<file path="src/rtl/bcd_updown_multi_if.sv">
// Bus bundle for the multi-digit BCD up/down counter: control strobes, load value,
// count and status outputs. The master modport drives the counter; slave is the counter side.
interface bcd_updown_multi_if #(
   parameter int NDIGITS = 2
);
   logic                   En;
   logic                   UpOrDown;
   logic                   Load;
   logic [4*NDIGITS-1:0]   LoadVal;
   logic                   OvfClr;
   logic [4*NDIGITS-1:0]   Count;
   logic                   Tc;
   logic                   CarryOut;
   logic                   BorrowOut;
   logic                   Ovf;
   logic                   LoadErr;

   modport master (
      output En, UpOrDown, Load, LoadVal, OvfClr,
      input  Count, Tc, CarryOut, BorrowOut, Ovf, LoadErr
   );

   modport slave (
      input  En, UpOrDown, Load, LoadVal, OvfClr,
      output Count, Tc, CarryOut, BorrowOut, Ovf, LoadErr
   );
endinterface

</file>
<file path="src/rtl/bcd_updown_multi.sv">
// Parametrised multi-digit BCD up/down counter with validated parallel load, wrap or
// saturate boundary handling, combinational terminal count and a sticky overflow flag.
module bcd_updown_multi #(
   parameter int NDIGITS  = 2,
   parameter bit SATURATE = 1'b0
) (
   input logic              Clk,
   input logic              reset,
   bcd_updown_multi_if.slave bus
);
   localparam int W = 4 * NDIGITS;

   logic [W-1:0] countQ, countD;
   logic         carryQ, carryD;
   logic         borrowQ, borrowD;
   logic         ovfQ, ovfD;
   logic         loadErrQ, loadErrD;
   logic         allNines, allZero;
   logic         ripple;
   logic [3:0]   dig;

   always_comb begin
      allNines = 1'b1;
      allZero  = 1'b1;
      for (int i = 0; i < NDIGITS; i++) begin
         if (countQ[4*i +: 4] != 4'd9) allNines = 1'b0;
         if (countQ[4*i +: 4] != 4'd0) allZero  = 1'b0;
      end
   end

   // Digit i moves only while every lower digit sits at its rollover value, so the
   // whole count steps in a single cycle with no ripple between edges.
   always_comb begin
      countD   = countQ;
      carryD   = 1'b0;
      borrowD  = 1'b0;
      loadErrD = 1'b0;
      ovfD     = ovfQ & ~bus.OvfClr;
      ripple   = 1'b1;
      dig      = 4'd0;
      if (bus.Load) begin
         for (int i = 0; i < NDIGITS; i++) begin
            dig = bus.LoadVal[4*i +: 4];
            if (dig > 4'd9) begin
               dig      = 4'd9;
               loadErrD = 1'b1;
            end
            countD[4*i +: 4] = dig;
         end
      end else if (bus.En) begin
         if (bus.UpOrDown) begin
            if (allNines) begin
               ovfD = 1'b1;
               if (!SATURATE) begin
                  countD = '0;
                  carryD = 1'b1;
               end
            end else begin
               for (int i = 0; i < NDIGITS; i++) begin
                  dig = countQ[4*i +: 4];
                  if (ripple) countD[4*i +: 4] = (dig == 4'd9) ? 4'd0 : dig + 4'd1;
                  ripple = ripple & (dig == 4'd9);
               end
            end
         end else begin
            if (allZero) begin
               ovfD = 1'b1;
               if (!SATURATE) begin
                  countD  = {NDIGITS{4'd9}};
                  borrowD = 1'b1;
               end
            end else begin
               for (int i = 0; i < NDIGITS; i++) begin
                  dig = countQ[4*i +: 4];
                  if (ripple) countD[4*i +: 4] = (dig == 4'd0) ? 4'd9 : dig - 4'd1;
                  ripple = ripple & (dig == 4'd0);
               end
            end
         end
      end
   end

   always_ff @(posedge Clk or negedge reset) begin
      if (!reset) begin
         countQ   <= '0;
         carryQ   <= 1'b0;
         borrowQ  <= 1'b0;
         ovfQ     <= 1'b0;
         loadErrQ <= 1'b0;
      end else begin
         countQ   <= countD;
         carryQ   <= carryD;
         borrowQ  <= borrowD;
         ovfQ     <= ovfD;
         loadErrQ <= loadErrD;
      end
   end

   // Tc is left combinational so a higher-order instance can use it as En this cycle.
   assign bus.Tc        = bus.En & ~bus.Load &
                          ((allNines & bus.UpOrDown) | (allZero & ~bus.UpOrDown));
   assign bus.Count     = countQ;
   assign bus.CarryOut  = carryQ;
   assign bus.BorrowOut = borrowQ;
   assign bus.Ovf       = ovfQ;
   assign bus.LoadErr   = loadErrQ;
endmodule

</file>
<file path="src/flat_wrapper.sv">
// flat-port wrapper written by rule: the top's interface ports become plain ports
module bcd_updown_multi_flat 
#(
   parameter int NDIGITS  = 2,
   parameter bit SATURATE = 1'b0
)
  (Clk, reset, bus_En, bus_UpOrDown, bus_Load, bus_LoadVal, bus_OvfClr, bus_Count, bus_Tc, bus_CarryOut, bus_BorrowOut, bus_Ovf, bus_LoadErr);
  bcd_updown_multi_if #(.NDIGITS(NDIGITS)) bus_i ();
  input logic Clk;
  input logic reset;
  input wire logic [$bits(bus_i.En)-1:0] bus_En;
  input wire logic [$bits(bus_i.UpOrDown)-1:0] bus_UpOrDown;
  input wire logic [$bits(bus_i.Load)-1:0] bus_Load;
  input wire logic [$bits(bus_i.LoadVal)-1:0] bus_LoadVal;
  input wire logic [$bits(bus_i.OvfClr)-1:0] bus_OvfClr;
  output wire logic [$bits(bus_i.Count)-1:0] bus_Count;
  output wire logic [$bits(bus_i.Tc)-1:0] bus_Tc;
  output wire logic [$bits(bus_i.CarryOut)-1:0] bus_CarryOut;
  output wire logic [$bits(bus_i.BorrowOut)-1:0] bus_BorrowOut;
  output wire logic [$bits(bus_i.Ovf)-1:0] bus_Ovf;
  output wire logic [$bits(bus_i.LoadErr)-1:0] bus_LoadErr;
  assign bus_i.En = bus_En;
  assign bus_i.UpOrDown = bus_UpOrDown;
  assign bus_i.Load = bus_Load;
  assign bus_i.LoadVal = bus_LoadVal;
  assign bus_i.OvfClr = bus_OvfClr;
  assign bus_Count = bus_i.Count;
  assign bus_Tc = bus_i.Tc;
  assign bus_CarryOut = bus_i.CarryOut;
  assign bus_BorrowOut = bus_i.BorrowOut;
  assign bus_Ovf = bus_i.Ovf;
  assign bus_LoadErr = bus_i.LoadErr;
  bcd_updown_multi #(.NDIGITS(NDIGITS), .SATURATE(SATURATE)) u_core (.Clk(Clk), .reset(reset), .bus(bus_i));
endmodule
</file>
<file path="config.mk">
export PLATFORM = asap7
export DESIGN_NAME = bcd_updown_multi_flat
export DESIGN_NICKNAME = d
export VERILOG_FILES = /design/src/rtl/bcd_updown_multi_if.sv /design/src/rtl/bcd_updown_multi.sv /design/src/flat_wrapper.sv
export SDC_FILE = /design/constraint.sdc
export NUM_CORES = 1
export LEC_CHECK = 0
export BUFFER_PORTS_ARGS = -buffer_cell BUFx2_ASAP7_75t_R
export CAP_MARGIN = 20
export CELL_PAD_IN_SITES_DETAIL_PLACEMENT = 1
export CELL_PAD_IN_SITES_GLOBAL_PLACEMENT = 2
export CORE_UTILIZATION = 33
export CORNER = TC
export CTS_BUF_LIST = BUFx16f_ASAP7_75t_R
export DETAILED_ROUTE_END_ITERATION = 8
export GPL_TIMING_DRIVEN = 0
export PLACE_DENSITY = 0.88
export SYNTH_ARGS = -nofsm -noshare
export SYNTH_HDL_FRONTEND = slang
export SYNTH_SLANG_ARGS = --single-unit
</file>
<file path="constraint.sdc">
# times in ps, capacitances in fF
create_clock -name Clk -period 320 [get_ports Clk]
set_input_delay 48 -clock Clk [delete_from_list [all_inputs] [get_ports Clk]]
set_output_delay 48 -clock Clk [all_outputs]
set_load 0.5 [all_outputs]
</file>
# Yosys cells after proc, flatten, opt, wreduce, memory -nomap -nowiden
# Index checks and enable logic that the tools add are counted.
word_totals:
  reg_bits: 12
  latchBits: 0
  mem_bits_rw: 0
  romBits: 0
  in_bits: 14
  out_inout_bits: 13
  wordCells: 66
  mem_count: 0
op_classes:
  n_addsub: 4
  mul: 0
  div: 0
  order_cmp: 2
  eq_ne: 5
  n_shift: 0
  n_mux: 33
  bitwise_logic: 9
  n_reduce_logical: 7
op_table:
  columns: ["op", "count"]
  rows:
  - ["$mux 8", 5]
  - ["$mux 4", 8]
  - ["$mux 1", 20]
  - ["$reduce_bool 4->1", 3]
  - ["$add 4x1->4 const B", 2]
  - ["$eq 4x4->1 const B", 2]
  - ["$gt 4x4->1 const B", 2]
  - ["$logic_not 4->1", 2]
  - ["$ne 4x4->1 const B", 2]
  - ["$sub 4x1->4 const B", 2]
  - ["$and 1x1->1", 5]
  - ["$ne 4x1->1 const B", 1]
  - ["$not 1->1", 3]
  - ["$reduce_and 3->1", 1]
  - ["$reduce_bool 2->1", 1]
  - ["$or 1x1->1", 1]

# Longest topological paths before layout
# Gate-level depths: netlist (run 1).
depth:
  ltp_word: 7
  mapped_depth: 6
  depth_no_buf: 5

# Worst setup path after synthesis (run 1)
# Ideal clock, no wire load.
synth_path:
  kind: "flip-flop to flip-flop"
  start: "register u_core.countQ[0], in the netlist u_core.bus.Count[0]"
  end: "register u_core.countQ[6], in the netlist u_core.bus.Count[6]"
  setup_ps: 8.4
  arrival_ps: 234.1
  setup_slack_ps: 77.6
  stages_incl_launch_ff: 7
  path_buffers: 1
  period_less_slack_ps: 242.4
  path_cell_list: "DFFASRHQNx1 BUFx6f AND4x1 AND3x1 AOI211x1 AO32x1 AO21x2"
synth_via:
  elab_chain_len: 7
  word_cells_on_any_way: 16
  classes_between: "3 x eq/ne; 9 x mux; 4 x reduce/logical"
synth_rtl:
  columns: ["element", "line_no", "text"]
  rows:
  - ["start, declared", "bcd_updown_multi.sv:13", "logic [W-1:0] countQ, countD;"]
  - ["start signal, assigned", "bcd_updown_multi.sv:91", "countQ <= countD;"]
  - ["$ne 4x4->1 or $reduce_bool 4->1 (tied branches)", "bcd_updown_multi.sv:26, bcd_updown_multi.sv:27", null]
  - ["$mux 1 (on tied branches) (2 in a row)", "bcd_updown_multi.sv:26, bcd_updown_multi.sv:27", null]
  - ["$mux 8 (on tied branches)", "bcd_updown_multi.sv:52, bcd_updown_multi.sv:66", null]
  - ["$mux 8", "bcd_updown_multi.sv:51", "if (bus.UpOrDown) begin"]
  - ["$mux 8", "bcd_updown_multi.sv:50", "end else if (bus.En) begin"]
  - ["$mux 8", "bcd_updown_multi.sv:41", "if (bus.Load) begin"]
# Several ways; a longest one is shown, not always the timed one. The select of a mux whose other input is x is not followed.
# A chain may end at the register's enable or synchronous reset.

# Final worst setup path (run 1)
layout_path:
  start: "register u_core.countQ[3], in the netlist u_core.bus.Count[3]"
  end: "output bus_Tc"
layout_via:
  elab_chain_len: 6
  word_cells_on_any_way: 10
  classes_between: "1 x eq/ne; 4 x mux; 4 x bitwise; 1 x reduce/logical"
layout_rtl:
  columns: ["element", "line_no", "text"]
  rows:
  - ["$ne 4x4->1 or $reduce_bool 4->1 (tied branches)", "bcd_updown_multi.sv:26, bcd_updown_multi.sv:27", null]
  - ["$mux 1 (on tied branches) (2 in a row)", "bcd_updown_multi.sv:26, bcd_updown_multi.sv:27", null]
  - ["$and 1x1->1", "bcd_updown_multi.sv:101", "((allNines & bus.UpOrDown) | (allZero & ~bus.UpOrDown));"]
  - ["$or 1x1->1 (*)", "bcd_updown_multi.sv:101", null]
  - ["$and 1x1->1 (*)", "bcd_updown_multi.sv:100", "assign bus.Tc = bus.En & ~bus.Load &"]
  - ["end, declared", "flat_wrapper.sv:17", "output wire logic [$bits(bus_i.Tc)-1:0] bus_Tc;"]
# Mark *: on every way between the ends. The rest lies on a longest branch, timed or not.

==> flow_summary.ini, run 1 <==
[floorplan]
die_h_um = 8.80
fp.dieW_um = 8.80
fp.coreArea_sq_um = 43.7
num_rows = 24
top_level_ports = 27
die_area_sq_um = 77.5
initial_core_util_pct = 34.9

[critical_path]
regToRegSetupSlack_ps = 51
crit_path_cell_trace = INVx2 > AND4x1 > AND3x1 > OA21x2 > BUFx2
worst_setup_path_start_kind = register
worstRegToRegCells = 5
crit_path_max_fanout = 9
r2r_end = u_core.bus.Count[5]$_DFFE_PN0P_
cpPeakStageDelay_ps = 78
cp.arrival_ps = 257
end_kind = output port
cp_top_family = flip-flops
worst-path-buf-inv = 2
r2r-start = u_core.bus.Count[3]$_DFFE_PN0P_
cpMaxStageDelayCell = DFFASRHQNx1
cp.required_ps = 272
worst-setup-path-type = register to output port

[routing]
final_antenna_net_count = 0
drc = 0
routed-via-count = 1336
viasPerCell = 6.16
routed_wl_um = 376
wl_per_cell_um = 1.73
drtPass1Iterations = 2
first_iter_violations = 28

[timing]
fmax_mhz = 3280
timing.final.crit_share_pct = 95.2
relSlewSlack_pct = 78.0
drv_slew = 0
setup-tns-final_ps = 0
worst_slack_ps = 15.4
worst_slew_pin_slew_ps = 70.4
rsz0062_at_grt = false
hold_viol = 0
skew_ps = 1.35
holdWs_ps = 17.1
finalSetupViolations = 0
min_period_ps = 305

[cells_and_area]
nNetsFinal = 185
multiInputGateArea_sq_um = 8.60
regArea_sq_um = 4.55
drive_gt1_share_pct = 45.0
stdcell_area_sq_um = 19.9
final_common_cell = BUFx2
syn_to_final_growth_pct = 30.5
utilization_pct = 45.6
fill_cells = 307
antenna_cells = 0
most-common-layout-cells = BUFx2 (30), INVx1 (14), OA21x2 (14)
fin_cells = 217

[global_route]
grt_max_degree = 13
grt_pass1_vias = 1363
grt.total_usage_pct = 6.17
grt_first_pass_wirelength_um = 611
grt_overflow = 0

[power_and_ir_drop]
p_int_mw = 0.160
pwr-share-clk_pct = 35.2
total_power_mw = 0.239
seqPwrFrac_pct = 19.8
leakagePower_nw = 15.1
p_switching_mw = 0.0788
combinationalPowerShare_pct = 45.0
swShare_pct = 32.9
power.density_nw_per_um2 = 12000
max-vdd-ir-drop_v = 0.00232

[synthesis]
ys_ff_latch = 12
syn_area_sq_um = 15.3
synthDistinctLibCells = 27
ys_seq_area_share_pct = 29.8
yosysWarnings = 1
synth_cells = 130
postSynthAreaPerCell_sq_um = 0.118

[clock_tree]
clk_latency_ps = 35
clkSinkCount = 12
hold_buffers = 0
clk_pin_slew_worst_paths_ps = 8
cts_resized = 0
cts_root_buf = BUFx16f
cts_inserted_buffers = 3
cts_max_level = 1
cts_setup_buffers = 0
cts_buffer_depth = 2
cts_tree = done

[placed_design]
placed_cells = 214
post-dp-hpwl_um = 294
portBuffers = 25
dp_slack_ps = 54.4
globalplace.congestion = 0.486
dpl_cell_area_sq_um = 19.0

[flow_run]
drv_cap = 0

[min_path]
hp-class = input pin to asynchronous set/reset pin

[status]
outcome = complete, no violations
## synth_stat cells, drive strengths merged
master / instances / area, sq um
OA21: 14 / 1.43
OA211: 3 / 0.350
OR4: 5 / 0.510
OAI21: 2 / 0.233
OAI22: 1 / 0.146
BUF: 11 / 1.06
NOR2: 5 / 0.437
OR2: 2 / 0.175
AND3: 4 / 0.350
AO21: 13 / 1.15
AND2: 5 / 0.437
TIEHI: 1 / 0.0437
AO32: 2 / 0.233
AOI211: 1 / 0.175
AO221: 2 / 0.292
AND4: 15 / 1.57
INV: 21 / 1.02
NAND2: 3 / 0.262
OR3: 6 / 0.525
DFFASRHQN: 12 / 4.55
XOR2: 1 / 0.160
XNOR2: 1 / 0.160
## metal layers
metal | part of all wire (%) | vias to the layer above | global-route usage, % | wire (um)
M1 | - | 524 | - | -
M2 | 39 | 741 | 13.8 | 148
M3 | 49 | 55 | 12.0 | 185
M4 | 6.4 | 16 | 1.50 | 24
M5 | 4.8 | 0 | 2.75 | 18
M6 | 0 | 0 | 0 | 0
M7 | 0 | - | 0 | 0
## cells by family after synthesis
family | count (synthesis) | synth area share, %
AOI/OAI and AO/OA | 38 | 26.2
xor gates and xnor gates | 2 | 2.10
buffers and inverters | 32 | 13.6
DFF | 12 | 29.8
other | 1 | 0.286
and+or+nand+nor | 45 | 28.0
## flip-flops by register name (all words and copies together), names as in the netlist
register and count:
u_core.bus.BorrowOut 1, u_core.bus.CarryOut 1, u_core.bus.Count 8, u_core.bus.LoadErr 1, u_core.bus.Ovf 1
## power groups by stage
| stage | clock network, mW | logic, mW | registers, mW |
|---|---|---|---|
| after floorplan | 0 | 0.0863 | 0.0473 |
| after global placement | 0 | 0.106 | 0.0477 |
| after detailed placement | 0 | 0.108 | 0.0479 |
| after CTS | 0.0845 | 0.108 | 0.0475 |
| after global routing | 0.0863 | 0.113 | 0.0479 |
| final | 0.0841 | 0.108 | 0.0475 |
## final cells by class
class,instances,area share (%)
repair buffers,25,9.14
inverters,21,5.12
plain buffers,11,5.34
tie cells,12,2.63
multi-input cells,85,43.1
well taps,48,7.02
clock buffers,3,4.82
flip-flops and latches,12,22.8
## worst max path at each step
stage	from	to	cells after the start
after floorplan	u_core.bus.Count[0]$_DFFE_PN0P_	u_core.bus.Count[6]$_DFFE_PN0P_	6
after global placement	u_core.bus.Count[3]$_DFFE_PN0P_	u_core.bus.Count[5]$_DFFE_PN0P_	5
after detailed placement	u_core.bus.Count[3]$_DFFE_PN0P_	u_core.bus.Count[5]$_DFFE_PN0P_	5
after CTS	u_core.bus.Count[3]$_DFFE_PN0P_	bus_Tc	5
after global routing	u_core.bus.Count[3]$_DFFE_PN0P_	bus_Tc	5
final	u_core.bus.Count[3]$_DFFE_PN0P_	bus_Tc	5
Note: power is estimated with default switching activity, not from simulation.
==> inputs of run 2 (changes only) <==
--- a/config.mk
+++ b/config.mk
@@ -5,14 +5,14 @@
 export SDC_FILE = /design/constraint.sdc
 export NUM_CORES = 1
 export LEC_CHECK = 0
-export BUFFER_PORTS_ARGS = -buffer_cell BUFx2_ASAP7_75t_R
 export CAP_MARGIN = 20
 export CELL_PAD_IN_SITES_DETAIL_PLACEMENT = 1
 export CELL_PAD_IN_SITES_GLOBAL_PLACEMENT = 2
-export CORE_UTILIZATION = 33
+export CORE_UTILIZATION = 38
 export CORNER = TC
 export CTS_BUF_LIST = BUFx16f_ASAP7_75t_R
 export DETAILED_ROUTE_END_ITERATION = 8
+export DONT_BUFFER_PORTS = 1
 export GPL_TIMING_DRIVEN = 0
 export PLACE_DENSITY = 0.88
 export SYNTH_ARGS = -nofsm -noshare
==> run 2 against run 1 <==
Routed wire length fell by 6.6%. Sequential cell count did not move. Sequential power barely moved. Highest routed layer unchanged. Core utilization rose by 1.2 points. Total power fell by 3.5%. Sequential share of layout area rose by 2.2 points. Combinational power fell by 10%. Critical endpoint unchanged. Clock power rose by 2.6%. Global-route usage rose by 0.49 points. Cell count fell by 12%. Setup slack improved by 18 ps.
==> flow_summary.ini, run 2 (synthesized netlist as in run 1, its figures left out) <==
[critical_path]
cpPeakStageDelay_ps = 78
crit_path_cell_trace = INVx2 > AND4x1 > AND3x1 > OA21x2
cp.required_ps = 272
end_kind = output port
worst-setup-path-type = register to output port
r2r-start = u_core.bus.Count[3]$_DFFE_PN0P_
worstRegToRegCells = 5
worst_setup_path_start_kind = register
endpoint = bus_Tc
startpoint = u_core.bus.Count[3]$_DFFE_PN0P_
cp.arrival_ps = 239
cpMaxStageDelayCell = DFFASRHQNx1
r2r_end = u_core.bus.Count[5]$_DFFE_PN0P_
regToRegSetupSlack_ps = 51
crit_path_max_fanout = 9

[clock_tree]
cts_max_level = 1
cts_setup_buffers = 0
clk_latency_ps = 35
clkSinkCount = 12
cts_inserted_buffers = 3
clk_pin_slew_worst_paths_ps = 8
cts_buffer_depth = 2
cts_tree = done
cts_root_buf = BUFx16f

[timing]
holdWs_ps = 16.9
finalSetupViolations = 0
worst_slew_pin_slew_ps = 70.2
timing.final.crit_share_pct = 89.5
skew_ps = 1.11
relSlewSlack_pct = 78.1
setup-tns-final_ps = 0
drv_slew = 0
hold_viol = 0
rsz0062_at_grt = false
fmax_mhz = 3490
min_period_ps = 287

[floorplan]
fp.coreArea_sq_um = 38.9
initial_core_util_pct = 39.3
top_level_ports = 27
num_rows = 23
fp.dieW_um = 8.34
die_h_um = 8.34
die_area_sq_um = 69.6

[cells_and_area]
drive_gt1_share_pct = 36.3
syn_to_final_growth_pct = 19.1
multiInputGateArea_sq_um = 8.60
most-common-layout-cells = INVx1 (14), OA21x2 (14)
fill_cells = 288
antenna_cells = 0
largest_reg_flops = 8
nNetsFinal = 161
regArea_sq_um = 4.55
utilization_pct = 46.8

[global_route]
grt_pass1_vias = 1281
grt_max_degree = 13
grt.total_usage_pct = 6.66
grt_overflow = 0
grt_first_pass_wirelength_um = 587

[power_and_ir_drop]
power.density_nw_per_um2 = 12700
max-vdd-ir-drop_v = 0.00331
leakagePower_nw = 13.1

[routing]
routed_wl_um = 351
routed-via-count = 1246
final_antenna_net_count = 0
wl_per_cell_um = 1.83
drc = 0
viasPerCell = 6.49
first_iter_violations = 47
drtPass1Iterations = 3

[placed_design]
globalplace.congestion = 0.479
portBuffers = 0
post-dp-hpwl_um = 268

[status]
outcome = complete, no violations

[min_path]
hp-class = input pin to asynchronous set/reset pin

[flow_run]
drv_cap = 0
## run 2: cell type report
| cell class | count | share of cell area, % |
|---|---|---|
| Multi-Input combinational cell | 85 | 47.3 |
| Sequential cell | 12 | 25.0 |
| Tap cell | 46 | 7.37 |
| Buffer | 11 | 5.85 |
| Inverter | 21 | 5.61 |
| Clock buffer | 3 | 5.29 |
| Tie cell | 12 | 2.88 |
| Timing Repair Buffer | 1 | 0.401 |
| Clock inverter | 1 | 0.321 |
## run 2: how the worst min path moves through the flow
| stage | endpoint | slack, ps |
|---|---|---|
| 6_report | u_core.bus.Count[2]$_DFFE_PN0P_ | 17 |
| 5_1_grt | u_core.bus.Count[2]$_DFFE_PN0P_ | 18 |
| 4_1_cts | u_core.bus.Count[3]$_DFFE_PN0P_ | 18 |
| 3_5_place_dp | u_core.bus.Count[1]$_DFFE_PN0P_ | 27 |
| 3_3_place_gp | u_core.bus.Count[1]$_DFFE_PN0P_ | 27 |
| 2_1_floorplan | u_core.bus.BorrowOut$_DFF_PN0_ | 27 |
## run 2: timing repair
action,in CTS,in global routing
hold endpoints to repair,12,0
gates resized for setup,0,0
hold buffers,1,0
## run 2: power breakdown
group	switching [mW]	internal, mW	leakage (nW)
clock	0.0208	0.0655	1.59
sequential	0.00423	0.0433	1.98
combinational	0.0514	0.0455	9.58
## run 2: critical path, delay by kind of cell (launching register included)
family | cells | cell delay, ps
buf+inv | 1 | 32
compound gates | 1 | 24
flops | 1 | 78
simple gates | 2 | 69
## run 2: stage by stage
| stage | worst slack, ps | cells | instance area [sq um] | power [mW] |
|---|---|---|---|---|
| 4_1_cts | 34.2 | 192 | 18.2 | 0.232 |
| 3_5_place_dp | 52.9 | 187 | 17.1 | 0.144 |
| 6_report | 33.5 | 192 | 18.2 | 0.231 |
| 3_3_place_gp | 55.0 | 187 | 17.1 | 0.142 |
| 2_1_floorplan | 77.6 | 141 | 15.8 | 0.134 |
| 5_1_grt | 27.3 | 192 | 18.2 | 0.238 |
## run 2: metal layers
layer | wire, um | part of all wire, % | vias to the layer above | global-route usage (%)
M2 | 124 | 35 | 688 | 13.7
M4 | 30 | 8.5 | 18 | 2.12
M3 | 177 | 50 | 63 | 14.2
M6 | 0 | 0 | 0 | 0
M1 | - | - | 477 | -
M5 | 18 | 5.1 | 0 | 2.35
M7 | 0 | 0 | - | 0
==> inputs of run 3 (changes only) <==
--- a/config.mk
+++ b/config.mk
@@ -5,16 +5,17 @@
 export SDC_FILE = /design/constraint.sdc
 export NUM_CORES = 1
 export LEC_CHECK = 0
+export BUFFER_PORTS_ARGS = -buffer_cell BUFx2_ASAP7_75t_R
 export CAP_MARGIN = 20
 export CELL_PAD_IN_SITES_DETAIL_PLACEMENT = 1
 export CELL_PAD_IN_SITES_GLOBAL_PLACEMENT = 2
-export CORE_UTILIZATION = 38
+export CORE_MARGIN = 1.5
+export CORE_UTILIZATION = 30
 export CORNER = TC
 export CTS_BUF_LIST = BUFx16f_ASAP7_75t_R
 export DETAILED_ROUTE_END_ITERATION = 8
-export DONT_BUFFER_PORTS = 1
 export GPL_TIMING_DRIVEN = 0
-export PLACE_DENSITY = 0.88
+export PLACE_DENSITY = 0.82
 export SYNTH_ARGS = -nofsm -noshare
 export SYNTH_HDL_FRONTEND = slang
 export SYNTH_SLANG_ARGS = --single-unit
==> run 3 against run 2 <==
Setup slack worse by 19 ps. Combinational power grew 11%. Design area is 9.9% higher. Die area rose by 48%. Sequential cell count unchanged. Hold slack improved by 0.76 ps. Core utilization fell by 4.9 points.
==> flow_summary.ini, run 3 (synthesized netlist as in run 1, its figures left out) <==
[critical_path]
r2r_end = u_core.bus.Count[5]$_DFFE_PN0P_
cp.arrival_ps = 258
crit_path_max_fanout = 9
cp.required_ps = 272
regToRegSetupSlack_ps = 46
r2r-start = u_core.bus.Count[3]$_DFFE_PN0P_
worst-setup-path-type = register to output port
startpoint = u_core.bus.Count[3]$_DFFE_PN0P_
worstRegToRegCells = 5
end_kind = output port
worst_setup_path_start_kind = register

[timing]
fmax_mhz = 3270
setup-tns-final_ps = 0
min_period_ps = 306
finalSetupViolations = 0
drv_slew = 0
rsz0062_at_grt = false
worst_slack_ps = 14.4
skew_ps = 0.961
timing.final.crit_share_pct = 95.5
worst_slew_pin_slew_ps = 72.2
hold_viol = 0
relSlewSlack_pct = 77.4

[clock_tree]
clk_pin_slew_worst_paths_ps = 8
cts_buffer_depth = 2
cts_resized = 0
cts_tree = done
cts_root_buf = BUFx16f
clk_latency_ps = 35
hold_buffers = 0
cts_setup_buffers = 0
cts_inserted_buffers = 3
cts_max_level = 1
clkSinkCount = 12

[floorplan]
initial_core_util_pct = 32.0
fp.dieW_um = 10.1
die_area_sq_um = 103
die_h_um = 10.1
fp.coreArea_sq_um = 47.7
num_rows = 25
top_level_ports = 27

[cells_and_area]
utilization_pct = 41.9
final_common_cell = BUFx2
antenna_cells = 0
largest_reg_flops = 8
nNetsFinal = 185
most-common-layout-cells = BUFx2 (30), INVx1 (14), OA21x2 (14)
regArea_sq_um = 4.55
multiInputGateArea_sq_um = 8.60
drive_gt1_share_pct = 45.0
syn_to_final_growth_pct = 30.9
fill_cells = 331

[routing]
routed_wl_um = 410
final_antenna_net_count = 0
drtPass1Iterations = 3
wl_per_cell_um = 1.87
first_iter_violations = 8
drc = 0
viasPerCell = 6.16
routed-via-count = 1349

[placed_design]
portBuffers = 25
globalplace.congestion = 0.481
dp_slack_ps = 51.4
post-dp-hpwl_um = 317

[global_route]
grt.total_usage_pct = 5.14
grt_overflow = 0
grt_first_pass_wirelength_um = 665
grt_pass1_vias = 1356
grt_max_degree = 13

[flow_run]
drv_cap = 0

[min_path]
hp-class = input pin to asynchronous set/reset pin

[power_and_ir_drop]
max-vdd-ir-drop_v = 0.00243
leakagePower_nw = 15.1
power.density_nw_per_um2 = 11900

[status]
outcome = complete, no violations
run 3: cell count changes in the layout (fill, tap and decap cells not counted):
cell,before,now
BUFx2,6,30
INVx2,8,7
run 3: power by group:
part	switching [mW]	internal [mW]	leakage, nW
registers	0.00416	0.0433	1.98
logic	0.0553	0.0525	11.5
clock network	0.0190	0.0646	1.53
total	0.0785	0.160	15.1
run 3: stage by stage:
step / instance area, sq um / std cells / hold slack, ps / power, mW
global route: 20.0 / 219 / 18.5 / 0.248
global placement: 19.0 / 216 / 53.9 / 0.154
floorplan: 15.8 / 141 / 26.8 / 0.134
finish: 20.0 / 219 / 17.7 / 0.239
detailed placement: 19.0 / 216 / 54.5 / 0.156
CTS: 20.0 / 219 / 17.8 / 0.241
run 3: worst max path at each step:
| stage | to | slack (ps) | depth (start not counted) |
|---|---|---|---|
| global route | bus_Tc | 9 | 5 |
| floorplan | u_core.bus.Count[6]$_DFFE_PN0P_ | 78 | 6 |
| detailed placement | u_core.bus.Count[5]$_DFFE_PN0P_ | 51 | 5 |
| global placement | u_core.bus.Count[5]$_DFFE_PN0P_ | 55 | 5 |
| CTS | bus_Tc | 16 | 5 |
| finish | bus_Tc | 14 | 5 |
run 3: worst max-delay path, cell delays in order, from the launching register on:
cell,delay (ps)
DFFASRHQNx1,79
INVx2,32
AND4x1,41
AND3x1,27
OA21x2,24
BUFx2,18
run 3: layer usage:
layer | vias up | track usage, % | wire (um)
M1 | 524 | - | -
M2 | 732 | 11.1 | 160
M3 | 74 | 10.1 | 197
M4 | 19 | 1.41 | 30
M5 | 0 | 2.25 | 22
M6 | 0 | 0 | 0
M7 | - | 0 | 0
run 3: cell type report:
type	count	share of cell area, %
multi-input cells	85	43.0
flip-flops and latches	12	22.7
repair buffers	25	9.11
well taps	50	7.29
plain buffers	11	5.32
inverters	21	5.10
clock buffers	3	4.81
tie cells	12	2.62
